[src/rtl/wr_ingress_ctrl.sv]
// Write-domain ingress for the async FIFO: two-entry skid buffer feeding the FIFO write port,
// plus the read-pointer synchroniser and a registered fill level / almost-full estimate.
module wr_ingress_ctrl #(
  parameter int ptr_width    = 8,
  parameter int data_width   = 8,
  parameter int afull_thresh = 2**ptr_width - 4
) (
  input  logic                  wclk,
  input  logic                  w_rst_n,
  input  logic                  in_valid,
  input  logic [data_width-1:0] in_data,
  output logic                  in_ready,
  input  logic                  full,
  input  logic [ptr_width:0]    waddr,
  input  logic [ptr_width:0]    rptr_gray,
  output logic                  w_en,
  output logic [data_width-1:0] wdata,
  output logic [ptr_width:0]    rptr_sync,
  output logic [ptr_width:0]    wr_level,
  output logic                  almost_full
);

  localparam logic [ptr_width:0] AFULL = (ptr_width+1)'(afull_thresh);

  function automatic logic [ptr_width:0] gray2bin(input logic [ptr_width:0] g);
    logic [ptr_width:0] b;
    for (int i = 0; i <= ptr_width; i++) b[i] = ^(g >> i);
    return b;
  endfunction

  logic                  r_main_valid;
  logic [data_width-1:0] r_main_data;
  logic                  r_skid_valid;
  logic [data_width-1:0] r_skid_data;
  logic [ptr_width:0]    r_s1;
  logic [ptr_width:0]    r_rptr_sync;
  logic [ptr_width:0]    r_wr_level;
  logic                  r_almost_full;

  logic                  w_accept;
  logic                  w_drain;
  logic [ptr_width:0]    w_rbin;
  logic [ptr_width:0]    w_level;

  // Reset gates the handshake combinationally so nothing moves while w_rst_n is low.
  assign w_drain  = r_main_valid & ~full & w_rst_n;
  assign in_ready = ~r_skid_valid & w_rst_n;
  assign w_accept = in_valid & in_ready;
  assign w_en     = w_drain;
  assign wdata    = r_main_data;

  always_ff @(posedge wclk) begin
    if (!w_rst_n) begin
      r_main_valid <= 1'b0;
      r_skid_valid <= 1'b0;
      r_main_data  <= '0;
    end else if (w_drain) begin
      if (r_skid_valid) begin
        r_main_data  <= r_skid_data;
        r_skid_valid <= 1'b0;
      end else if (w_accept) begin
        r_main_data  <= in_data;
      end else begin
        r_main_valid <= 1'b0;
      end
    end else if (w_accept) begin
      if (!r_main_valid) begin
        r_main_valid <= 1'b1;
        r_main_data  <= in_data;
      end else begin
        r_skid_valid <= 1'b1;
        r_skid_data  <= in_data;
      end
    end
  end

  // Modulo subtraction handles pointer wrap; synchroniser lag only ever over-estimates the level.
  assign w_rbin  = gray2bin(r_rptr_sync);
  assign w_level = waddr - w_rbin;

  always_ff @(posedge wclk) begin
    if (!w_rst_n) begin
      r_s1          <= '0;
      r_rptr_sync   <= '0;
      r_wr_level    <= '0;
      r_almost_full <= 1'b0;
    end else begin
      r_s1          <= rptr_gray;
      r_rptr_sync   <= r_s1;
      r_wr_level    <= w_level;
      r_almost_full <= (w_level >= AFULL);
    end
  end

  assign rptr_sync   = r_rptr_sync;
  assign wr_level    = r_wr_level;
  assign almost_full = r_almost_full;

endmodule

[config.mk]
export PLATFORM = asap7
export DESIGN_NAME = wr_ingress_ctrl
export DESIGN_NICKNAME = d
export VERILOG_FILES = /design/src/rtl/wr_ingress_ctrl.sv
export SDC_FILE = /design/constraint.sdc
export NUM_CORES = 1
export LEC_CHECK = 0
export BUFFER_PORTS_ARGS = -buffer_cell BUFx2_ASAP7_75t_R
export CAP_MARGIN = 10
export CELL_PAD_IN_SITES_DETAIL_PLACEMENT = 1
export CELL_PAD_IN_SITES_GLOBAL_PLACEMENT = 1
export CORE_MARGIN = 1.5
export CORE_UTILIZATION = 45
export CORNER = BC
export CTS_CLUSTER_SIZE = 40
export DETAILED_ROUTE_END_ITERATION = 16
export HOLD_SLACK_MARGIN = 15.0
export PLACE_DENSITY = 0.82
export SLEW_MARGIN = 20
export SYNTH_ARGS = -nofsm -noshare
export SYNTH_HDL_FRONTEND = slang
export SYNTH_SLANG_ARGS = --single-unit
[constraint.sdc]
# times in ps, capacitances in fF
create_clock -name wclk -period 590 [get_ports wclk]
set_clock_uncertainty 20 [all_clocks]
set_input_delay 29.5 -clock wclk [delete_from_list [all_inputs] [get_ports wclk]]
set_output_delay 29.5 -clock wclk [all_outputs]
set_load 1 [all_outputs]
# Yosys cells after proc, flatten, opt, wreduce, memory -nomap -nowiden
# Cells that the tools add are included.
[totals]
wordCells = 46
register_bits = 46
output_inout_bits = 29
inputBits = 30
[classes]
addsub = 1
n_bitwise = 8
n_reduce_logical = 16
eq_ne = 3
mux = 9
order_cmp = 1
[op_table]
columns = ["cell", "count"]
rows = [
  ["9-bit parity", 9],
  ["8-bit two-way mux", 5],
  ["9-bit by 8-bit >= comparator with 1-bit output (second input constant)", 1],
  ["9-bit subtractor", 1],
  ["2-bit != test (second input constant)", 3],
  ["3-bit AND reduction", 2],
  ["1-bit bitwise AND", 4],
  ["1-bit two-way mux", 4],
  ["1-bit inverter", 4],
  ["4-bit AND reduction", 1],
  ["2-bit nonzero test", 2],
  ["2-bit AND reduction", 1],
  ["2-bit OR reduction", 1],
]

# Logic depth before layout (Yosys ltp)
# Gate-level depths: netlist (run 1).
[depth]
word_depth = 6
depth_mapped = 16
mapped_depth_nobuf = 14

# Worst setup path after synthesis (run 1)
# OpenSTA, ideal clock, no wires.
[synth_timing]
kind = "reg-to-reg"
start = "register r_rptr_sync[8] (netlist: rptr_sync[8])"
end = "register r_almost_full (netlist: almost_full)"
setup_ps = 9.4
synth_period_minus_slack_ps = 409.6
path_slack_ps = 180.4
path_buffers = 2
path_stages_with_launch = 17
required_ps = 560.6
arrival_time_ps = 380.2
cell_sequence = "DFFHQNx1 > XNOR2x2 > XOR2x2 > BUFx6f > XNOR2x1 > XNOR2x2 > OR2x2 > BUFx2 > FAx1 > INVx1 > AND2x2 > AO32x1 > AO211x2 > MAJx2 > MAJx2 > XNOR2x1 > AO32x2"
[synth_via]
elab_chain_len = 3
elab_cells_between_ends = 11
classes_between = "1 x add/sub; 1 x order compare; 9 x reduce/logical"
[synth_rtl]
columns = ["item", "line_no", "source"]
rows = [
  ["from (decl)", "36", "logic [ptr_width:0] r_rptr_sync;"],
  ["from (signal assigned)", "89", "r_rptr_sync <= r_s1;"],
  ["9-bit parity", "27", "for (int i = 0; i <= ptr_width; i++) b[i] = ^(g >> i);"],
  ["9-bit subtractor (*)", "79", "assign w_level = waddr - w_rbin;"],
  ["9-bit by 8-bit >= comparator with 1-bit output (*)", "91", "r_almost_full <= (w_level >= AFULL);"],
  ["to (signal assigned)", "91", ""],
  ["to (decl)", "38", "logic r_almost_full;"],
]
# Mark *: on every way between the ends. The rest lies on a longest branch, timed or not.
# A chain may end at the register's enable or synchronous reset.

# Worst setup path after layout (run 1)
[layout_timing]
start = "register r_rptr_sync[4] (netlist: rptr_sync[4])"
end = "register r_almost_full (netlist: almost_full)"
# Same word-level chain as after synthesis.

==> results of run 1 <==
==> cells in the final DEF (no fill, tap or decap), drive strengths merged, types with 2 or more instances in the layout <==
master / synthesis / routed
BUF: 17 / 150
DFFHQN: 46 / 46
AO21: 36 / 36
INV: 35 / 35
NOR2: 28 / 28
AND2: 25 / 25
XNOR2: 25 / 25
NAND2: 11 / 11
OA211: 11 / 11
AO221: 8 / 8
AND3: 6 / 6
OA21: 6 / 6
OAI21: 5 / 5
AO32: 4 / 4
XOR2: 3 / 3
OR2: 3 / 3
OR3: 3 / 3
AOI21: 3 / 3
MAJ: 2 / 2
==> sequential cells by signal, summed over array words and instances (netlist names) <==
signal / flops
r_s1: 9
rptr_sync: 9
wr_level: 9
r_skid_data: 8
wdata: 8
almost_full: 1
r_main_valid: 1
r_skid_valid: 1
==> worst paths after layout <==
check / start / endpoint / slack (ps) / depth (start not counted)
min reg2reg: r_s1[4] / rptr_sync[4] / 18 / 1
max reg2reg: rptr_sync[4] / almost_full / 155 / 15
min: in_data[3] / r_skid_data[3] / 16 / 5
max: rptr_sync[4] / almost_full / 155 / 15
==> repair_timing <==
item | 4_1_cts | 5_1_grt
setup endpoints to repair | 0 | 0
hold buffers | 85 | 0
hold endpoints to repair | 39 | 0
gates resized for setup | 0 | 0
==> worst max-delay path, stage by stage, from the launching register on <==
cell and delay [ps]:
DFFHQNx1 66, XOR2x2 43, XNOR2x2 29, XNOR2x1 21, XNOR2x2 31, OR2x2 21
FAx1 24, INVx1 16, AND2x2 20, AO32x1 23, AO211x2 21, MAJx2 21
MAJx2 21, XNOR2x1 15, BUFx2 15, AO32x2 25
==> metrics by stage <==
| stage | hold WS, ps | instance area, sq um | power, uW | setup slack (ps) | std cells |
|---|---|---|---|---|---|
| 2_1_floorplan | 11.65 | 36.84 | 264.7 | 180.4 | 286 |
| 3_3_place_gp | 12.91 | 41.54 | 284.6 | 177.1 | 393 |
| 3_5_place_dp | 13.23 | 41.54 | 286.5 | 169.6 | 393 |
| 4_1_cts | 15.07 | 48.61 | 376.8 | 162.0 | 485 |
| 5_1_grt | 15.78 | 48.61 | 390.6 | 141.2 | 485 |
| 6_report | 15.98 | 48.61 | 379.8 | 154.9 | 485 |
==> cell families (layout without fill, tap and decap cells) <==
family                     after synthesis  count (layout)  share of synthesized area
buffers and inverters                   52             185                    0.08112
DFF                                     46              46                     0.3641
AOI/OAI and AO/OA                       77              77                     0.2248
xor gates and xnor gates                28              28                     0.1239
adders and majority gates                3               3                    0.01266
and+or+nand+nor                         80              80                     0.1935
==> routing by layer <==
metal	vias to the layer above	track usage
M2	1606	0.1545
M3	182	0.1873
M4	45	0.02432
M7	-	0
M1	1193	-
M5	0	0.02756
M6	0	0
==> power by group through the flow <==
stage	clock network (uW)	logic, uW	registers, uW
floorplan	0	108	156
global placement	0	127	158
detailed placement	0	128	158
CTS	75.2	148	153
global route	79.1	157	155
finish	75.8	150	154
==> area by class of cell <==
type                    instances  area share
repair buffers                143      0.2145
well taps                      66     0.03959
multi-input cells             188      0.4205
flip-flops and latches         46      0.2759
clock buffers                   7     0.01800
inverters                      35     0.03149
==> results.yml, run 1 <==
place:
  routabilityCongestion: 0.5457
  dpl.hpwl_um: 569.1
  portBuffers: 58
pwr:
  seqPwrFrac: 0.405
  p_leak_uw: 0.02938
  p_per_area_nw_per_um2: 7814
  p_sw_frac: 0.2976
  p_int_uw: 266.7
  pwr-share-clk: 0.200
  comb_power_share: 0.395
  peakVddDrop_uv: 1604
  power.switching_uw: 113.1
clocking:
  clockRootBuffer: "BUFx2"
  cts_setup_buffers: 0
  numClockSinks: 46
  cts_tree: "built"
  cts_buffers: 5
  clock_latency_ps: 42
  cts_buffer_depth: 2
  cts.htree.levels: 2
  path_clk_slew_ps: 34
timing:
  period_share: 0.7375
  slew_violations: 0
  tightest_slew_ps: 112.8
  fin_tns_setup_ps: 0
  fmax_ghz: 2.298
  period_needed_ps: 435.1
  setup_viol: 0
  relSlewSlack: 0.6475
  final_hold_viol_count: 0
  rsz0062_at_grt: "no"
global_routing:
  grt_max_degree: 40
  grt_pass1_wl_um: 1547
  grt_pass1_vias: 3052
  grt_overflow_total: 0
  grt_use_total: 0.08205
logic_synthesis:
  synth-seq-cells: 46
  synth_area_sq_um: 36.84
  synth_cells: 286
  syn_area_per_cell_sq_um: 0.1288
  synth.area.top_cells: "DFFHQNx1 36%, XNOR2x2 8.7%, AO21x1 8.5%, NOR2x1 6.6%, AND2x2 5.9%"
  netlist.top_cell.by_area: "DFFHQNx1"
  ys_types: 31
  yosys_warnings: 1
  synth_nets: 317
  synth_top_area_share: 0.3641
  yosysSeqAreaShare: 0.3641
  synthArstFlopShare: 0
  ys.flop_type: "DFFHQNx1"
  post-synth-top-count-cell: "DFFHQNx1"
  synthTopCellsByCount: "46 x DFFHQNx1, 36 x AO21x1, 35 x INVx1"
floorplanning:
  rows: 33
  start_util: 0.4585
  io-pin-count: 59
  die_x_um: 12.05
  dieArea_sq_um: 145.2
  die_y_um: 12.05
  core-area_sq_um: 80.35
drt:
  antenna_left: 0
  vias: 3026
  dr.first_iter.drc_count: 36
  wl_per_cell_um: 2.002
  avgViaCountPerCell: 6.239
  highest_layer: "M5"
  dr_wl_m3_um: 523
  routed_wl_um: 971
  drcViolationCount: 0
  route.m4.wl_um: 82
  first_pass_iters: 4
  drt-m2-wl_um: 321
cells_and_area:
  final_nets: 450
  final_core_util: 0.6050
  fillCellCount: 642
  drive_above_1_share: 0.5322
  multi_input_comb_area_sq_um: 20.44
  synthToLayoutAreaGrowth_pct: 31.93
  seq_area_sq_um: 13.41
  antenna_cells: 0
worst_setup_path:
  arrival_ps: 456
  crit_type: "reg2reg"
  critPathRequiredTime_ps: 611
  crit_fanout: 9
  cp-start-kind: "flip-flop"
  crit_path_end_kind: "flip-flop"
status:
  status: "complete, no violations"
min_path:
  holdCritPathClass: "in2reg"
run:
  maxCapViolations: 0
Note: power is estimated with default switching activity, not from simulation.
==> run 2: changes to the inputs <==
CORE_UTILIZATION = 43   (was 45)
PLACE_DENSITY = 0.79   (was 0.82)
clock period = 430 ps   (was 590 ps; I/O delays follow)
==> run 2 against run 1 <==
Combinational power increased by 45%; die area increased by 3.5%; sequential power increased by 37%; global-route usage decreased by 0.40 points; wire length increased by 1.8%; count of clock-buffer cells in the layout unchanged; utilization increased by 0.45 points; design area increased by 3.1%; non-clock buffer count increased by 20.
==> results.yml, run 2 (same netlist as run 1, synthesis figures left out) <==
worst_setup_path:
  startpoint: "rptr_sync[8]"
  arrival_ps: 452
  rrSetupSlack_ps: 0.8
  rr_worst_depth: 16
  crit_fanout: 5
  crit_path_end_kind: "flip-flop"
  r2r_end: "almost_full"
  path_delay_family: "XOR/XNOR gates"
  worst-path-buf-inv: 3
  critPathRequiredTime_ps: 453
  rr_startpoint: "rptr_sync[8]"
  path_cells: "XNOR2x2 > XOR2x2 > XNOR2x1 > XNOR2x2 > OR2x2 > FAx1 > INVx1 > AND2x2 > AO32x1 > AO211x2 > MAJx2 > MAJx2 > XNOR2x1 > BUFx2 > AO32x2 > BUFx2"
  crit_slowest_cell: "DFFHQNx1"
  crit_type: "reg2reg"
  cpPeakStageDelay_ps: 48
  cp-start-kind: "flip-flop"
cells_and_area:
  layout_commonest_cell: "BUFx2"
  antenna_cells: 0
  stdcell_area_sq_um: 50.14
  drive_above_1_share: 0.5535
  fin_cells: 505
  final_nets: 470
  synthToLayoutAreaGrowth_pct: 36.09
  final_cell_mix: "164 x BUFx2, 46 x DFFHQNx1, 36 x AO21x1, 35 x INVx1, 28 x NOR2x1"
pwr:
  p_sw_frac: 0.2993
  peakVddDrop_uv: 2303
  p_per_area_nw_per_um2: 10640
  p_leak_uw: 0.03045
  power.switching_uw: 159.6
  seqPwrFrac: 0.396
  comb_power_share: 0.408
  pwr-share-clk: 0.196
  p_int_uw: 373.6
place:
  dpl.cell_count: 396
  dpl.hpwl_um: 564.1
  portBuffers: 58
  place_area_sq_um: 41.80
  routabilityCongestion: 0.5117
timing:
  hold_ws_ps: 14.72
  fmax_ghz: 2.330
  period_needed_ps: 429.2
  setup_viol: 0
  tightest_slew_ps: 107.7
  relSlewSlack: 0.6635
  slew_violations: 0
  final_hold_viol_count: 0
  period_share: 0.9981
drt:
  antenna_left: 0
  drcViolationCount: 0
  first_pass_iters: 4
  dr.first_iter.drc_count: 129
  routed_wl_um: 988
  wl_per_cell_um: 1.956
  avgViaCountPerCell: 6.271
  vias: 3167
min_path:
  hold_depth: 1
  holdPathEnd: "rptr_sync[4]"
  holdCritPathClass: "reg2reg"
  min_from: "r_s1[4]"
clocking:
  cts_resized: 0
  cts_tree: "built"
  cts_buffers: 5
  numClockSinks: 46
  path_clk_slew_ps: 32
  clockRootBuffer: "BUFx2"
  cts.htree.levels: 2
  cts_buffer_depth: 2
  clock_latency_ps: 43
global_routing:
  grt_pass1_wl_um: 1522
  grt_use_total: 0.07808
  grt_overflow_total: 0
  grt_max_degree: 40
  grt_pass1_vias: 3152
status:
  status: "complete, no violations"
floorplanning:
  io-pin-count: 59
  die_x_um: 12.26
  start_util: 0.4478
  core-area_sq_um: 82.27
  dieArea_sq_um: 150.2
  rows: 33
  die_y_um: 12.26
run:
  maxCapViolations: 0
[run 2: changes by cell type in the layout (fill, tap and decap cells not counted), sizes merged]
cell and change:
BUF +20
[run 2: routing by layer]
| layer | part of all wire | wire, um | global-route usage | up-vias |
|---|---|---|---|---|
| M7 | 0 | 0 | 0 | - |
| M6 | 0 | 0 | 0 | 0 |
| M5 | 0.044 | 43 | 0.02711 | 0 |
| M4 | 0.071 | 70 | 0.01862 | 42 |
| M3 | 0.51 | 508 | 0.1691 | 174 |
| M2 | 0.37 | 366 | 0.1616 | 1714 |
| M1 | - | - | - | 1237 |
[run 2: cell type report]
class,count,area [sq um]
inverters,35,1.531
clock buffers,7,0.8748
fillers,665,32.13
flip-flops and latches,46,13.41
repair buffers,163,11.96
multi-input cells,188,20.44
well taps,66,1.925
[run 2: worst max path at each step]
stage | to | slack (ps) | cells past startpoint
6_report | almost_full | 0.8 | 16
5_1_grt | almost_full | -3 | 16
4_1_cts | almost_full | 11 | 16
3_5_place_dp | almost_full | 31 | 14
3_3_place_gp | almost_full | 38 | 14
2_1_floorplan | almost_full | 20 | 16
[run 2: worst reg2reg max path, delay by kind of cell, from the launching register on]
| family | cells | stage delay, ps |
|---|---|---|
| AOI/OAI and AO/OA | 3 | 71 |
| xor gates and xnor gates | 5 | 137 |
| adders and majority gates | 3 | 66 |
| buffers and inverters | 3 | 46 |
| DFF | 1 | 48 |
| and+or+nand+nor | 2 | 42 |
[run 2: power by group through the flow]
stage | registers [uW] | clock network (uW) | logic (uW)
6_report | 211 | 104 | 218
3_5_place_dp | 216 | 0 | 178
5_1_grt | 212 | 109 | 226
2_1_floorplan | 215 | 0 | 149
4_1_cts | 210 | 103 | 212
3_3_place_gp | 216 | 0 | 176
[run 2: metrics by stage]
| step | util | setup slack, ps | setup TNS, ps | total power [uW] |
|---|---|---|---|---|
| floorplan | - | 20.43 | 0 | 363.2 |
| CTS | 0.6073 | 11.32 | 0 | 524.9 |
| detailed placement | 0.5081 | 31.09 | 0 | 394.5 |
| global route | 0.6094 | -3.081 | -3.081 | 547.1 |
| global placement | 0.5081 | 37.54 | 0 | 392.0 |
| finish | 0.6094 | 0.8006 | 0 | 533.3 |
[run 2: what timing repair did]
| action | in CTS | in global routing |
|---|---|---|
| hold buffers | 100 | 0 |
| hold endpoints to repair | 39 | 0 |
| endpoints found under the setup margin | 0 | 1 |
| setup buffers | 0 | 2 |
==> run 3: changes to the inputs <==
CORE_ASPECT_RATIO = 1.4   (was unset)
==> run 3 against run 2 <==
Sequential power is essentially flat; power grew 0.76%; largest cell class unchanged; flip-flop and latch count is the same; wire length shrank 6.1%; non-clock buffer count grew 1; critical endpoint unchanged; sequential share of layout area shrank 0.28 points.
==> results.yml, run 3 (same netlist as run 1, synthesis figures left out) <==
status:
  status: "complete, no violations"
drt:
  antenna_left: 0
  dr_wl_m3_um: 500
  routed_wl_um: 928
  first_pass_iters: 2
  dr.first_iter.drc_count: 42
  route.m4.wl_um: 53
  drcViolationCount: 0
  avgViaCountPerCell: 5.929
  vias: 3083
  drt-m2-wl_um: 345
  wl_per_cell_um: 1.785
timing:
  tightest_slew_ps: 108.4
  period_needed_ps: 419.3
  relSlewSlack: 0.6611
  fin_tns_setup_ps: 0
  rsz0062_at_grt: "no"
  fmax_ghz: 2.385
  slew_violations: 0
  setup_viol: 0
  period_share: 0.9752
  setup_slack_ps: 10.66
  final_hold_viol_count: 0
clocking:
  path_clk_slew_ps: 20
  numClockSinks: 46
  cts.htree.levels: 2
  cts_buffer_depth: 2
  clockRootBuffer: "BUFx4"
  cts_tree: "built"
  clock_latency_ps: 43
  cts_buffers: 5
floorplanning:
  start_util: 0.4387
  die_x_um: 10.82
  io-pin-count: 59
  dieArea_sq_um: 151.0
  die_y_um: 13.95
  rows: 40
  core-area_sq_um: 83.98
place:
  routabilityCongestion: 0.5161
  dpl.hpwl_um: 557.6
  portBuffers: 58
  dpl_worst_slack_ps: 31.16
pwr:
  p_per_area_nw_per_um2: 10590
  peakVddDrop_uv: 2435
  p_leak_uw: 0.03076
global_routing:
  grt_pass1_vias: 3191
  grt_pass1_wl_um: 1491
  grt_use_total: 0.07618
  grt_overflow_total: 0
  grt_max_degree: 40
cells_and_area:
  synthToLayoutAreaGrowth_pct: 37.67
  final_cell_mix: "160 x BUFx2, 45 x DFFHQNx1, 36 x AO21x1, 35 x INVx1, 28 x NOR2x1"
  drive_above_1_share: 0.5568
  seq_area_sq_um: 13.43
  layout_commonest_cell: "BUFx2"
  multi_input_comb_area_sq_um: 20.44
  antenna_cells: 0
  fillCellCount: 664
  final_nets: 471
worst_setup_path:
  crit_type: "reg2reg"
  path_cells: "XNOR2x2 > XOR2x2 > XNOR2x1 > XNOR2x2 > OR2x2 > FAx1 > INVx1 > AND2x2 > AO32x1 > AO211x2 > MAJx2 > MAJx2 > XNOR2x1 > BUFx2 > AO32x2 > BUFx2"
  arrival_ps: 441
  crit_slowest_cell: "DFFHQNx1"
  path_delay_family: "XOR/XNOR gates"
  cp-start-kind: "flip-flop"
  crit_fanout: 4
  worst-path-buf-inv: 3
  critPathRequiredTime_ps: 452
  crit_path_end_kind: "flip-flop"
  cpPeakStageDelay_ps: 48
min_path:
  holdCritPathClass: "reg2reg"
run:
  maxCapViolations: 0
[run 3: cell count changes in the layout (fill, tap and decap cells not counted)]
cell      before  now
BUFx24         1    0
BUFx3          5    4
DFFHQNx1      46   45
BUFx4          0    5
BUFx12         0    2
DFFHQNx2       0    1
BUFx2        164  160
[run 3: worst paths after layout]
check,from,end,slack (ps),cells past startpoint
setup / recovery,rptr_sync[6],almost_full,11,16
hold / removal,r_s1[1],rptr_sync[1],16,1
setup reg to reg,rptr_sync[6],almost_full,11,16
hold reg to reg,r_s1[1],rptr_sync[1],16,1
[run 3: cell type report]
| cell class | count | area share |
|---|---|---|
| flip-flops and latches | 46 | 0.2647 |
| clock buffers | 7 | 0.01926 |
| well taps | 80 | 0.04599 |
| multi-input cells | 188 | 0.4030 |
| inverters | 35 | 0.03018 |
| repair buffers | 164 | 0.2368 |
[run 3: through the flow]
| stage | std cells | area, sq um | power [uW] | utilization | hold slack, ps |
|---|---|---|---|---|---|
| 2_1_floorplan | 286 | 36.84 | 363.2 | - | 3.653 |
| 3_3_place_gp | 410 | 42.21 | 391.8 | 0.5026 | 13.05 |
| 3_5_place_dp | 410 | 42.21 | 394.3 | 0.5026 | 13.53 |
| 4_1_cts | 518 | 50.55 | 533.5 | 0.6019 | 3.793 |
| 5_1_grt | 520 | 50.72 | 551.3 | 0.6040 | 16.52 |
| 6_report | 520 | 50.72 | 537.3 | 0.6040 | 15.64 |
[run 3: power breakdown]
part | internal, uW | total (uW) | switching, uW
clock network | 59.3 | 111 | 51.6
registers | 196 | 211 | 14.3
logic | 126 | 216 | 89.2
total | 382 | 537 | 155
[run 3: repair_timing]
item,4_1_cts,5_1_grt
resized for setup,0,1
hold buffers,101,1
hold endpoints to repair,45,1
setup buffers,0,1
endpoints found under the setup margin,0,1
[run 3: layer usage]
layer | vias up | share of wire | global-route usage
M1 | 1236 | - | -
M2 | 1680 | 0.37 | 0.1510
M6 | 0 | 0 | 0
M7 | - | 0 | 0
M5 | 0 | 0.031 | 0.02116
M3 | 134 | 0.54 | 0.1725
M4 | 33 | 0.057 | 0.02032
